**src/rtl/pipe_skid.sv**
```systemverilog
// pipe_skid: registered valid/ready pipeline stage with a one-entry skid buffer.
// Feeds the W_DATA-wide input of pipe_pal. o_valid, o_ready and o_data all
// come straight from flops, so no combinational path crosses the stage in
// either direction. It still sustains one transfer per cycle.
//
// Ports:
//   i_clk        clock, rising edge
//   i_rst        synchronous active-high reset
//   i_valid      upstream valid
//   o_ready      stage can accept (registered)
//   i_data       upstream payload [W_DATA]
//   o_valid      downstream valid (registered)
//   i_ready      downstream can accept
//   o_data       downstream payload [W_DATA] (registered)
//   o_xfer_count output handshake count [W_CNT]; only with PIPE_SKID_STATS_EN
//
// Optional feature macro: PIPE_SKID_STATS_EN (adds o_xfer_count and its counter).
module pipe_skid #(
  parameter int W_DATA = 32,
  parameter int W_CNT  = 16
) (
  input  logic              i_clk,
  input  logic              i_rst,
  input  logic              i_valid,
  output logic              o_ready,
  input  logic [W_DATA-1:0] i_data,
  output logic              o_valid,
  input  logic              i_ready,
  output logic [W_DATA-1:0] o_data
`ifdef PIPE_SKID_STATS_EN
  ,
  output logic [W_CNT-1:0]  o_xfer_count
`endif
);

  if (W_DATA < 1 || W_CNT < 1) begin : g_bad_param
    $error("pipe_skid: W_DATA and W_CNT must be at least 1");
  end

  typedef enum logic [1:0] {
    EMPTY = 2'd0,
    BUSY  = 2'd1,
    FULL  = 2'd2
  } state_t;

  state_t            state_q, state_d;
  logic [W_DATA-1:0] skid_q;
  logic              acc_in, acc_out;
  logic              load_out_in;   // OUT <= i_data
  logic              load_out_skid; // OUT <= SKID
  logic              load_skid;     // SKID <= i_data

  // Handshakes use the registered outputs, so i_ready never reaches o_ready.
  assign acc_in  = i_valid && o_ready;
  assign acc_out = o_valid && i_ready;

  always_ff @(posedge i_clk) begin
    if (i_rst) state_q <= EMPTY;
    else       state_q <= state_d;
  end

  always_comb begin
    state_d       = state_q;
    load_out_in   = 1'b0;
    load_out_skid = 1'b0;
    load_skid     = 1'b0;
    case (state_q)
      EMPTY: begin
        if (acc_in) begin
          load_out_in = 1'b1;
          state_d     = BUSY;
        end
      end
      BUSY: begin
        case ({acc_in, acc_out})
          2'b11: load_out_in = 1'b1;
          2'b10: begin
            load_skid = 1'b1;
            state_d   = FULL;
          end
          2'b01: state_d = EMPTY;
          default: ;
        endcase
      end
      FULL: begin
        // o_ready is low here, so i_valid cannot be accepted.
        if (acc_out) begin
          load_out_skid = 1'b1;
          state_d       = BUSY;
        end
      end
      default: state_d = EMPTY;
    endcase
  end

  // Output flags are decoded from the next state and registered, keeping
  // them glitch-free and one flop away from every input. o_ready stays low
  // for the reset cycle itself and rises on the first edge after release.
  always_ff @(posedge i_clk) begin
    if (i_rst) begin
      o_valid <= 1'b0;
      o_ready <= 1'b0;
      o_data  <= '0;
      skid_q  <= '0;
    end else begin
      o_valid <= (state_d != EMPTY);
      o_ready <= (state_d != FULL);
      if (load_out_in)        o_data <= i_data;
      else if (load_out_skid) o_data <= skid_q;
      // SKID only ever captures an accepted word, so it never carries X.
      if (load_skid) skid_q <= i_data;
    end
  end

`ifdef PIPE_SKID_STATS_EN
  // Counts output handshakes; wraps silently.
  always_ff @(posedge i_clk) begin
    if (i_rst)        o_xfer_count <= '0;
    else if (acc_out) o_xfer_count <= o_xfer_count + 1'b1;
  end
`endif

endmodule

```
**config.mk**
```make
export PLATFORM = ihp-sg13g2
export DESIGN_NAME = pipe_skid
export DESIGN_NICKNAME = d
export VERILOG_FILES = /design/src/rtl/pipe_skid.sv
export SDC_FILE = /design/constraint.sdc
export NUM_CORES = 1
export LEC_CHECK = 0
export ABC_CLOCK_PERIOD_IN_PS = 1600
export BUFFER_PORTS_ARGS = -buffer_cell sg13g2_buf_1
export CORE_ASPECT_RATIO = 0.75
export CORE_MARGIN = 22
export CORE_UTILIZATION = 59
export CTS_CLUSTER_SIZE = 5
export DETAILED_ROUTE_END_ITERATION = 16
export GPL_ROUTABILITY_DRIVEN = 0
export PLACE_DENSITY = 0.86
export SETUP_SLACK_MARGIN = 0.4
export SKIP_CTS_REPAIR_TIMING = 1
export SYNTH_ARGS = -nofsm -noshare
export SYNTH_HDL_FRONTEND = slang
export SYNTH_SLANG_ARGS = --single-unit
```
**constraint.sdc**
```tcl
create_clock -name i_clk -period 1.6 [get_ports i_clk]
set_input_delay 0.16 -clock i_clk [delete_from_list [all_inputs] [get_ports i_clk]]
set_output_delay 0.16 -clock i_clk [all_outputs]
set_load 0.01 [all_outputs]
```
# --- Word-level counts from Yosys, hierarchy flattened ---
# Index checks and enable logic that the tools add are counted.
totals:
  register_bits: 68
  output_inout_bits: 34
  word_cells: 29
op_classes:
  eq_ne: 6
  muxes: 13
  reduce_logical: 5
ops:
  columns: ["operator", "count"]
  rows:
  - ["32-bit two-way mux", 2]
  - ["2-bit equality test (second input constant)", 3]
  - ["1-bit two-way mux", 6]
  - ["2-bit case mux with 3 select lines", 1]
  - ["2-bit by 1-bit equality test with 1-bit output (second input constant)", 2]
  - ["2-bit two-way mux", 2]
  - ["2-bit case mux with 2 select lines", 1]
  - ["2-bit nonzero test", 2]
  - ["1-bit logical AND", 2]
  - ["2-bit zero test", 1]
  - ["2-bit inequality test (second input constant)", 1]
  - ["1-bit case mux with 2 select lines", 1]

# --- Logic depth before layout (Yosys ltp) ---
# Gate-level depths: netlist of run 1.
logic_depth:
  depth_word: 5
  depth_mapped: 6

# --- Least setup slack after synthesis of run 1 ---
# Ideal clock, no wire load.
synth_path:
  path_kind: "flip-flop to flip-flop"
  startpoint: "register o_ready"
  endpoint: "register skid_q[10]"
  setup_time_ns: 0.128
  arrival_ns: 0.889
  required_ns: 1.472
  setup_slack_ns: 0.582
  path_stages_with_launch: 6
  cell_sequence: "dfrbpq_1 nand3b_1 nor3_2 buf_8 nand2_2 a21oi_2"
synth_via:
  elab_chain_len: 4
synth_lines:
  columns: ["item", "line_no", "text"]
  rows:
  - ["start, declared", "25", "output logic o_ready,"]
  - ["start signal, assigned", "107", "o_ready <= (state_d != FULL);"]
  - ["1-bit logical AND", "54", "assign acc_in = i_valid && o_ready;"]
  - ["2-bit equality test", "75", "case ({acc_in, acc_out})"]
  - ["1-bit two-way mux", "75", null]
  - ["1-bit two-way mux", "67", "case (state_q)"]
  - ["end signal, assigned", "111", "if (load_skid) skid_q <= i_data;"]
  - ["end, declared", "47", "logic [W_DATA-1:0] skid_q;"]
# Every way passes these cells.
# A chain may end at the register's enable or synchronous reset.

# --- Worst setup path after layout of run 1 ---
layout_path:
  startpoint: "register state_q[1]"
  endpoint: "register o_data[23]"
layout_via:
  elab_chain_len: 3
layout_lines:
  columns: ["item", "line_no", "text"]
  rows:
  - ["start, declared", "46", "state_t state_q, state_d;"]
  - ["start signal, assigned", "59", "else state_q <= state_d;"]
  - ["2-bit by 1-bit equality test with 1-bit output (tied with other cells)", "67", null]
  - ["1-bit case mux with 2 select lines / 1-bit two-way mux (equally long branches)", "67", null]
  - ["32-bit two-way mux / 2-bit nonzero test (equally long branches)", null, null]
  - ["end signal, assigned", "108", "if (load_out_in) o_data <= i_data;"]
  - ["end signal, assigned", "109", "else if (load_out_skid) o_data <= skid_q;"]
  - ["end, declared", "29", "output logic [W_DATA-1:0] o_data"]
# Parallel ways exist; a longest one is shown, timed or not.

==> results of run 1 <==
-- cells by family after synthesis --
family	count (synthesis)	share of synthesized area [%]
compound gates	138	23.7
simple gates	107	15.6
flops	68	55.6
other cells	1	0.121
buf+inv	31	5.03
-- synthesized netlist by cell type --
library cell	instances
a21o_1	1
a21oi_1	68
a21oi_2	30
a22oi_1	1
and2_1	2
and3_1	1
and4_1	1
buf_1	16
buf_2	6
buf_4	3
buf_8	3
dfrbpq_1	68
inv_1	3
nand2_1	65
nand2_2	31
nand2b_1	1
nand3b_1	1
nand4_1	1
nor2_1	1
nor3_2	1
o21ai_1	38
or2_1	1
or3_1	1
tiehi	1
-- how the worst min path moves through the flow --
stage          startpoint          to  cells past startpoint
2_1_floorplan  i_data[10]  skid_q[10]                      2
3_3_place_gp   skid_q[25]  o_data[25]                      2
3_5_place_dp   o_data[11]  o_data[11]                      2
4_1_cts        i_data[27]  skid_q[27]                      3
5_1_grt        i_data[29]  skid_q[29]                      3
6_report       i_data[31]  skid_q[31]                      3
-- report_power, final --
group	total [W]	internal, W	switching, W
logic	0.000307	0.000110	0.000197
registers	0.00244	0.00241	0.0000313
clock network	0.00126	0.000775	0.000486
-- routing by layer --
layer,GRT usage [%],vias to the layer above,share of wire (%)
Metal3,12.5,71,43
Metal2,21.0,1313,54
Metal4,0.151,2,3.2
Metal5,0,-,0.10
Metal1,-,1519,-
-- cell type report --
cell class / count / area (µm²)
Clock buffer: 17 / 392
Clock inverter: 12 / 65.3
Fill cell: 419 / 2030
Inverter: 3 / 16.3
Multi-Input combinational cell: 245 / 2370
Sequential cell: 68 / 3330
Tie cell: 68 / 494
Timing Repair Buffer: 118 / 960
-- metrics by stage --
step,power [W],area (µm²),utilization (%),cells,hold slack [ps]
after floorplan,0.00263,6480,-,412,259
after global placement,0.00274,7000,72.5,494,277
after detailed placement,0.00275,7000,72.5,494,284
after CTS,0.00401,7460,77.2,523,-1.56
after global routing,0.00415,7630,78.9,531,0.151
final,0.00401,7630,78.9,531,14.2
-- placed cells by master, fill, tap and decap left out, drive strengths merged --
cell	instances
nand3b	1
tiehi	68
nand2	96
a22oi	1
nor3	1
or2	1
and2	2
buf	128
or3	1
and4	1
inv	15
dfrbpq	68
and3	1
nand2b	1
nand4	1
a21oi	98
dlygate4sd3	7
nor2	1
o21ai	38
a21o	1
-- worst register-to-register path, delay by kind of cell, from the launching register on --
family | cells | stage delay [ps]
buffers and inverters | 3 | 350
flip-flops | 1 | 210
AO/OA/AOI/OAI | 3 | 390
AND/OR/NAND/NOR | 1 | 120
-- state kept, by name (all words and copies together) (netlist names) --
signal / count
o_data: 32
o_ready: 1
o_valid: 1
skid_q: 32
state_q: 2
==> impl_metrics.py, run 1 <==
metrics = {
    "critical_path": {
        "worstPathCellList": "nand3b_1, buf_4, a21o_1, buf_1, buf_2, o21ai_1, a21oi_1",
        "critical_path_depth": 7,
        "timing.setup.critical_path_class": "flop to flop",
        "regToRegSetupSlack_ps": 410,
        "count_of_buffer_and_inverter_cells_on_the_critical_path": 3,
        "worstSetupEndpoint": "o_data[23]",
        "worst_path_max_delay_cell": "dfrbpq_1",
        "crit_arrival_ps": 1400,
        "timing.critical_path.fanout_max": 8,
        "worstSetupStartpointType": "flop",
        "critPathLaunch": "state_q[1]",
        "required_ps": 1810,
        "setup.worst_path.end_class": "flop",
        "slowest_delay_ps": 210,
        "crit_family": "compound AO/OA/AOI/OAI gates",
        "worst_r2r_path_depth": 7,
        "crit-reg2reg-launch": "state_q[1]",
        "worstReg2RegEnd": "o_data[23]",
    },
    "power_and_ir_drop": {
        "pwr_density_cell_nw_per_um2": 526,
        "vdd_ir_drop_max_v": 0.0214,
        "leakage_nw": 172,
    },
    "placement": {
        "place.port_buffers": 69,
        "post_place_setup_slack_ps": 222,
        "dp_hpwl_um": 9620,
    },
    "floorplanning": {
        "die_width_um": 160,
        "die_h_um": 131,
        "row_count": 22,
        "core_region_area_um2": 9660,
        "die_area_um2": 21100,
        "boundaryPins": 70,
        "floorplan.initialDensity_pct": 62.0,
        "well_tap_count": 0,
    },
    "sta": {
        "worst-slew-pin-transition_ps": 258,
        "setup_viol_count_final": 0,
        "worst_slew_margin_rel_pct": 89.7,
        "post-route-worst-setup-slack_ps": 407,
        "drv_fanout": 1,
        "final_hold_viol_count": 0,
        "worst_clock_skew_ps": 2.88,
        "setup_tns_final_ps": 0,
        "final_cycle_share_pct": 74.6,
        "max_freq_mhz": 838,
        "drv_slew": 0,
        "layout_min_cycle_time_ps": 1190,
        "rsz0062_at_grt": "true",
    },
    "drt": {
        "drt_first_pass_iters": 4,
        "wl_metal4_um": 404,
        "metal2Wirelength_um": 6760,
        "detail_route.wl_per_cell_um": 23.6,
        "remaining_drc_errors": 0,
        "detail_route.wirelength_um": 12500,
        "drc_marker_count_from_the_first_detailed_route_iteration": 189,
        "detailroute.via_count": 2905,
        "vias_per_cell": 5.47,
        "postRouteAntennaNets": 0,
        "route.metal3.wl_um": 5330,
    },
    "yosys": {
        "synth.top_cells.by_area": "dfrbpq_1, a21oi_1, nand2_1",
        "flip_flop_and_latch_count_after_synthesis": 68,
        "synth_top_cell_by_area": "dfrbpq_1",
        "post_synth_instance_area_um2": 5990,
        "sequential_cell_area_fraction_in_the_yosys_report_pct": 55.6,
        "synth_top_cell_area_share_pct": 55.6,
        "post_synth_inst_count": 345,
        "postSynthAreaPerCell_um2": 17.4,
        "ys.warnings.count": 1,
        "synth_cell_types": 24,
    },
    "status": {
        "run_status": "complete, but fails checks",
        "failed_checks": "fanout limit",
    },
    "global_route": {
        "first_global_vias": 2998,
        "gr-total-overflow": 0,
        "wire_length_of_the_first_global_routing_pass_um": 19500,
        "grtUsageTotal_pct": 8.17,
        "grt_antenna_before_repair": 0,
        "grt_start_max_net_pins": 17,
    },
    "layout": {
        "nets": 557,
        "antennaDiodeCount": 0,
        "areaGrowthSynthToFinish_pct": 27.2,
        "drive_above_1_share_pct": 18.5,
    },
    "clocking": {
        "clock_latency_ps": 330,
        "clkTransAtPathRegs_ps": 30,
        "cts_root_buffer": "buf_4",
        "clock-sinks": 68,
        "cts_tree": "done",
        "clockBufferDepth": 2,
        "ctsHtreeMaxLevel": 4,
        "cts-buffers-inserted": 17,
    },
    "worst_hold_path": {
        "min_delay_path_class": "input pin to flop",
    },
    "run": {
        "drv_cap": 0,
    },
}
No activity file was read; power rests on OpenSTA's default activity.
==> run 2: changes to the inputs <==
--- a/config.mk
+++ b/config.mk
@@ -5,15 +5,16 @@
 export SDC_FILE = /design/constraint.sdc
 export NUM_CORES = 1
 export LEC_CHECK = 0
-export ABC_CLOCK_PERIOD_IN_PS = 1600
+export ABC_AREA = 1
+export ABC_CLOCK_PERIOD_IN_PS = 1200
 export BUFFER_PORTS_ARGS = -buffer_cell sg13g2_buf_1
 export CORE_ASPECT_RATIO = 0.75
 export CORE_MARGIN = 22
-export CORE_UTILIZATION = 59
+export CORE_UTILIZATION = 55
 export CTS_CLUSTER_SIZE = 5
 export DETAILED_ROUTE_END_ITERATION = 16
 export GPL_ROUTABILITY_DRIVEN = 0
-export PLACE_DENSITY = 0.86
+export PLACE_DENSITY = 0.81
 export SETUP_SLACK_MARGIN = 0.4
 export SKIP_CTS_REPAIR_TIMING = 1
 export SYNTH_ARGS = -nofsm -noshare
==> constraint.sdc (replaced) <==
create_clock -name i_clk -period 1.2 [get_ports i_clk]
set_input_delay 0.12 -clock i_clk [delete_from_list [all_inputs] [get_ports i_clk]]
set_output_delay 0.12 -clock i_clk [all_outputs]
set_load 0.01 [all_outputs]
==> run 2 against run 1 <==
The flow still finishes with violations (fanout limit). Clock skew increased by 3.5 ps. Final area up 12%. Clock power rose by 35%. Power rose by 35%. Critical path type unchanged.
==> impl_metrics.py, run 2 <==
metrics = {
    "layout": {
        "filler_cell_count": 415,
        "commonest_non_fill_non_tap_cell_in_the_layout": "buf_1",
        "highest_count_cells_in_the_layout_ignoring_fill_and_taps": "buf_1, tiehi, nand2_1, dfrbpq_1, inv_1",
        "drive_above_1_share_pct": 16.6,
        "layoutNonFillerInstCount": 615,
        "reg.largest.list": "o_data: 32 flops, skid_q: 32 flops, state_q: 2 flops",
        "antennaDiodeCount": 0,
        "postLayoutCellArea_um2": 8550,
        "nets": 641,
        "areaGrowthSynthToFinish_pct": 41.0,
    },
    "yosys": {
        "synth.top_cells.by_count": "nand2_1, dfrbpq_1, nor2b_1, inv_1, nor2_1",
        "yosys.area_share.xor_xnor_pct": 0,
        "synth_cell_types": 15,
        "postSynthAreaPerCell_um2": 14.9,
        "post_synth_inst_count": 406,
        "yosys-mux-area-fraction_pct": 0,
        "synth_flop_cell": "dfrbpq_1",
        "synth_top_cell_by_area": "dfrbpq_1",
        "synth.top_cells.by_area": "dfrbpq_1, nor2b_1, nand2_1",
        "flip_flop_and_latch_count_after_synthesis": 68,
        "post_synth_instance_area_um2": 6060,
        "synth_compound_area_share_pct": 10.0,
        "post-synth-top-count-cell": "nand2_1",
        "synth_simple_gate_area_share_pct": 28.1,
        "synth_top_cell_area_share_pct": 55.0,
        "main_combinational_cell_family_by_area_after_synthesis": "simple AND/OR/NAND/NOR gates",
        "ys.warnings.count": 1,
        "sequential_cell_area_fraction_in_the_yosys_report_pct": 55.0,
    },
    "power_and_ir_drop": {
        "vdd_ir_drop_max_v": 0.0179,
        "leakage_nw": 189,
        "pwr_density_cell_nw_per_um2": 634,
    },
    "critical_path": {
        "crit_arrival_ps": 1280,
        "worst_r2r_path_depth": 10,
        "setup.worst_path.end_class": "flop",
        "timing.critical_path.fanout_max": 6,
        "worstSetupStartpointType": "flop",
        "timing.setup.critical_path_class": "flop to flop",
        "required_ps": 1420,
    },
    "clocking": {
        "clock_latency_ps": 340,
        "clock-sinks": 68,
        "clkTransAtPathRegs_ps": 40,
        "cts-buffers-inserted": 17,
        "ctsHtreeMaxLevel": 4,
        "clockBufferDepth": 2,
        "cts_root_buffer": "buf_4",
        "cts_tree": "done",
    },
    "floorplanning": {
        "die_area_um2": 22300,
        "floorplan.initialDensity_pct": 57.6,
        "boundaryPins": 70,
        "die_h_um": 135,
        "die_width_um": 165,
        "well_tap_count": 0,
        "core_region_area_um2": 10500,
        "row_count": 23,
    },
    "drt": {
        "detailroute.via_count": 3259,
        "postRouteAntennaNets": 0,
        "detail_route.wl_per_cell_um": 21.0,
        "remaining_drc_errors": 0,
        "drc_marker_count_from_the_first_detailed_route_iteration": 165,
        "vias_per_cell": 5.30,
        "drt_first_pass_iters": 4,
        "detail_route.wirelength_um": 12900,
    },
    "status": {
        "run_status": "complete, but fails checks",
        "failed_checks": "fanout limit",
    },
    "global_route": {
        "gr-usage-metal2_pct": 18.9,
        "global_route.peak_usage_layer": "Metal2",
        "grtUsageTotal_pct": 7.36,
        "wire_length_of_the_first_global_routing_pass_um": 18300,
        "grt_start_max_net_pins": 17,
        "globalRoutemetal3Util_pct": 11.3,
        "gr-total-overflow": 0,
        "metal4_usage_pct": 0.124,
        "grt_antenna_before_repair": 0,
        "first_global_vias": 3056,
    },
    "sta": {
        "final_hold_viol_count": 0,
        "worst_clock_skew_ps": 6.42,
        "setup_tns_final_ps": 0,
        "post-route-worst-setup-slack_ps": 142,
        "layout_min_cycle_time_ps": 1060,
        "worst-slew-pin-transition_ps": 198,
        "max_freq_mhz": 945,
        "setup_viol_count_final": 0,
        "final_cycle_share_pct": 88.2,
        "drv_slew": 0,
        "rsz0062_at_grt": "true",
        "worst_slew_margin_rel_pct": 92.1,
        "drv_fanout": 1,
    },
    "placement": {
        "place.port_buffers": 69,
        "dp_hpwl_um": 9030,
        "post_place_setup_slack_ps": 59.7,
        "placed_cells": 559,
        "placed_cell_area_um2": 7180,
    },
    "worst_hold_path": {
        "min_delay_path_class": "input pin to flop",
        "min_delay_path_depth": 3,
    },
    "run": {
        "drv_cap": 0,
    },
}
-- run 2: worst paths after layout --
check                   from          to  slack [ps]
hold reg to reg    skid_q[5]   skid_q[5]         290
setup reg to reg     o_ready  o_data[10]         140
hold / removal    i_data[28]  skid_q[28]           1
setup / recovery     o_ready  o_data[10]         140
-- run 2: power by group --
| part | internal (W) | switching (W) | total [W] |
|---|---|---|---|
| Sequential | 0.00319 | 0.0000285 | 0.00322 |
| Combinational | 0.000246 | 0.000254 | 0.000500 |
| Clock | 0.00104 | 0.000666 | 0.00170 |
| Total | 0.00447 | 0.000949 | 0.00542 |
-- run 2: critical path, stage by stage, from the launching register on --
cell      delay (ps)
dfrbpq_2         190
nand2_2           50
nor2_2           120
buf_1            120
nand2_2           60
nand2_2           60
buf_4            110
buf_2             80
nor2b_1           40
nor2_1            60
nor2b_1           50
-- run 2: area by class of cell --
class                      instances  area (µm²)  area share (%)
multi-input combinational        275        2460            28.8
inverter                          36         198            2.31
timing repair buffer             139        1600            18.7
tie                               68         494            5.77
sequential                        68        3340            39.0
clock inverter                    12        65.3           0.764
clock buffer                      17         392            4.58
-- run 2: cells by family (layout without fill, tap and decap cells) --
logic type,after synthesis,count (layout)
and+or+nand+nor,208,208
buffers and inverters,62,204
DFF,68,68
other,1,68
AOI/OAI and AO/OA,67,67
-- run 2: metal layers --
layer	routed length (µm)	vias to the layer above	part of all wire (%)
Metal2	6980	1463	54
Metal4	666	3	5.2
Metal5	16	-	0.12
Metal1	-	1678	-
Metal3	5270	115	41
-- run 2: stage by stage --
stage	total power [W]	util, %	hold WS (ps)
2_1_floorplan	0.00347	-	176
3_3_place_gp	0.00359	68.3	274
3_5_place_dp	0.00360	68.3	267
4_1_cts	0.00529	72.7	-85.1
5_1_grt	0.00559	81.3	-2.85
6_report	0.00542	81.3	1.23
==> run 3: changes to the inputs <==
--- a/config.mk
+++ b/config.mk
@@ -15,6 +15,7 @@
 export DETAILED_ROUTE_END_ITERATION = 16
 export GPL_ROUTABILITY_DRIVEN = 0
 export PLACE_DENSITY = 0.81
+export RECOVER_POWER = 100
 export SETUP_SLACK_MARGIN = 0.4
 export SKIP_CTS_REPAIR_TIMING = 1
 export SYNTH_ARGS = -nofsm -noshare
==> run 3 against run 2 <==
Count of clock-buffer cells in the layout is the same. Die area is the same. Cell count is the same. Global-route usage stayed put. The run still ends with fanout limit unresolved. Largest cell class unchanged.
==> impl_metrics.py, run 3 (synthesized netlist as in run 2, its figures left out) <==
metrics = {
    "layout": {
        "antennaDiodeCount": 0,
        "reg.largest.list": "o_data: 32 flops, skid_q: 32 flops, state_q: 2 flops",
        "highest_count_cells_in_the_layout_ignoring_fill_and_taps": "buf_1, tiehi, dfrbpq_1, nand2_1",
        "commonest_non_fill_non_tap_cell_in_the_layout": "buf_1",
        "drive_above_1_share_pct": 14.1,
        "nets": 641,
        "areaGrowthSynthToFinish_pct": 38.7,
    },
    "floorplanning": {
        "die_area_um2": 22300,
        "die_width_um": 165,
        "row_count": 23,
        "floorplan.initialDensity_pct": 57.6,
        "die_h_um": 135,
        "core_region_area_um2": 10500,
        "well_tap_count": 0,
        "boundaryPins": 70,
    },
    "drt": {
        "postRouteAntennaNets": 0,
        "drc_marker_count_from_the_first_detailed_route_iteration": 165,
        "remaining_drc_errors": 0,
        "drt_first_pass_iters": 4,
        "metal2Wirelength_um": 7040,
        "vias_per_cell": 5.23,
        "wl_metal4_um": 661,
        "route.metal3.wl_um": 5210,
        "detail_route.wirelength_um": 12900,
        "detail_route.wl_per_cell_um": 21.0,
        "detailroute.via_count": 3215,
    },
    "sta": {
        "setup_viol_count_final": 0,
        "drv_slew": 0,
        "setup_tns_final_ps": 0,
        "worst_slew_margin_rel_pct": 92.1,
        "layout_min_cycle_time_ps": 1080,
        "final_cycle_share_pct": 89.8,
        "rsz0062_at_grt": "true",
        "max_freq_mhz": 928,
        "final.hold.worst_slack_ps": 2.49,
        "drv_fanout": 1,
        "worst_clock_skew_ps": 7.01,
        "final_hold_viol_count": 0,
        "worst-slew-pin-transition_ps": 197,
    },
    "clocking": {
        "clockBufferDepth": 2,
        "clock_latency_ps": 340,
        "clkTransAtPathRegs_ps": 30,
        "clock-sinks": 68,
        "cts_tree": "done",
        "cts_root_buffer": "buf_4",
        "ctsHtreeMaxLevel": 4,
        "cts-buffers-inserted": 17,
    },
    "power_and_ir_drop": {
        "vdd_ir_drop_max_v": 0.0178,
        "pwr_density_cell_nw_per_um2": 642,
        "leakage_nw": 193,
    },
    "critical_path": {
        "setup.worst_path.end_class": "flop",
        "slowest_delay_ps": 200,
        "required_ps": 1420,
        "worstSetupStartpointType": "flop",
        "worst_path_max_delay_cell": "dfrbpq_1",
        "worstPathCellList": "nand2_2, nor2_2, buf_1, nand2_2, nand2_2, buf_4, buf_1, nor2b_1, nor2_1, nor2b_1",
        "timing.critical_path.fanout_max": 6,
        "cell_type_with_the_highest_occurrence_count_on_the_critical_path": "nand2_2",
        "timing.setup.critical_path_class": "flop to flop",
        "crit_arrival_ps": 1300,
    },
    "placement": {
        "dp_hpwl_um": 9030,
        "place.port_buffers": 69,
    },
    "status": {
        "run_status": "complete, but fails checks",
        "failed_checks": "fanout limit",
    },
    "global_route": {
        "gr-total-overflow": 0,
        "wire_length_of_the_first_global_routing_pass_um": 18300,
        "grt_antenna_before_repair": 0,
        "grt_start_max_net_pins": 17,
        "first_global_vias": 3056,
        "grtUsageTotal_pct": 7.36,
    },
    "worst_hold_path": {
        "min_delay_path_class": "input pin to flop",
    },
    "run": {
        "drv_cap": 0,
    },
}
run 3: cell types whose count changed in the layout (fill, tap and decap cells not counted), moves of 4 or more:
cell	delta
buf_1	+8
buf_2	-4
nor2_1	+4
nor2_2	-4
run 3: layout make-up:
| class | instances | area [µm²] |
|---|---|---|
| timing repair buffer | 139 | 1490 |
| clock buffer | 17 | 392 |
| tie | 68 | 494 |
| inverter | 36 | 198 |
| fill | 430 | 2110 |
| sequential | 68 | 3330 |
| multi-input combinational | 275 | 2440 |
| clock inverter | 12 | 65.3 |
run 3: per-stage QoR:
| stage | setup WS, ps | area [µm²] | power, W | std cells | utilization (%) |
|---|---|---|---|---|---|
| after floorplan | 353 | 6620 | 0.00347 | 473 | - |
| after global placement | 129 | 7180 | 0.00359 | 559 | 68.3 |
| after detailed placement | 59.7 | 7180 | 0.00360 | 559 | 68.3 |
| after CTS | 31.6 | 7640 | 0.00529 | 588 | 72.7 |
| after global routing | 55.5 | 8410 | 0.00557 | 615 | 80.0 |
| final | 122 | 8410 | 0.00540 | 615 | 80.0 |
run 3: routing by layer:
metal	share of wire [%]	global-route usage, %	up-vias
Metal5	0.10	0	-
Metal4	5.1	0.124	2
Metal3	40	11.3	102
Metal2	54	18.9	1435
Metal1	-	-	1676
run 3: critical path: cells and delay by family (launching register included):
family,cells,cell delay (ps)
DFF,1,200
and+or+nand+nor,7,450
buffers and inverters,3,310
run 3: final timing paths:
kind / startpoint / to / slack (ps) / cells after the start
hold reg to reg: skid_q[5] / skid_q[5] / 290 / 2
hold / removal: i_data[28] / skid_q[28] / 2 / 3
setup reg to reg: o_ready / o_data[10] / 120 / 10
setup / recovery: o_ready / o_data[10] / 120 / 10
run 3: where the power goes:
part	total, W	internal, W	switching [W]
registers	0.00321	0.00319	0.0000283
logic	0.000486	0.000234	0.000252
clock network	0.00169	0.00103	0.000660
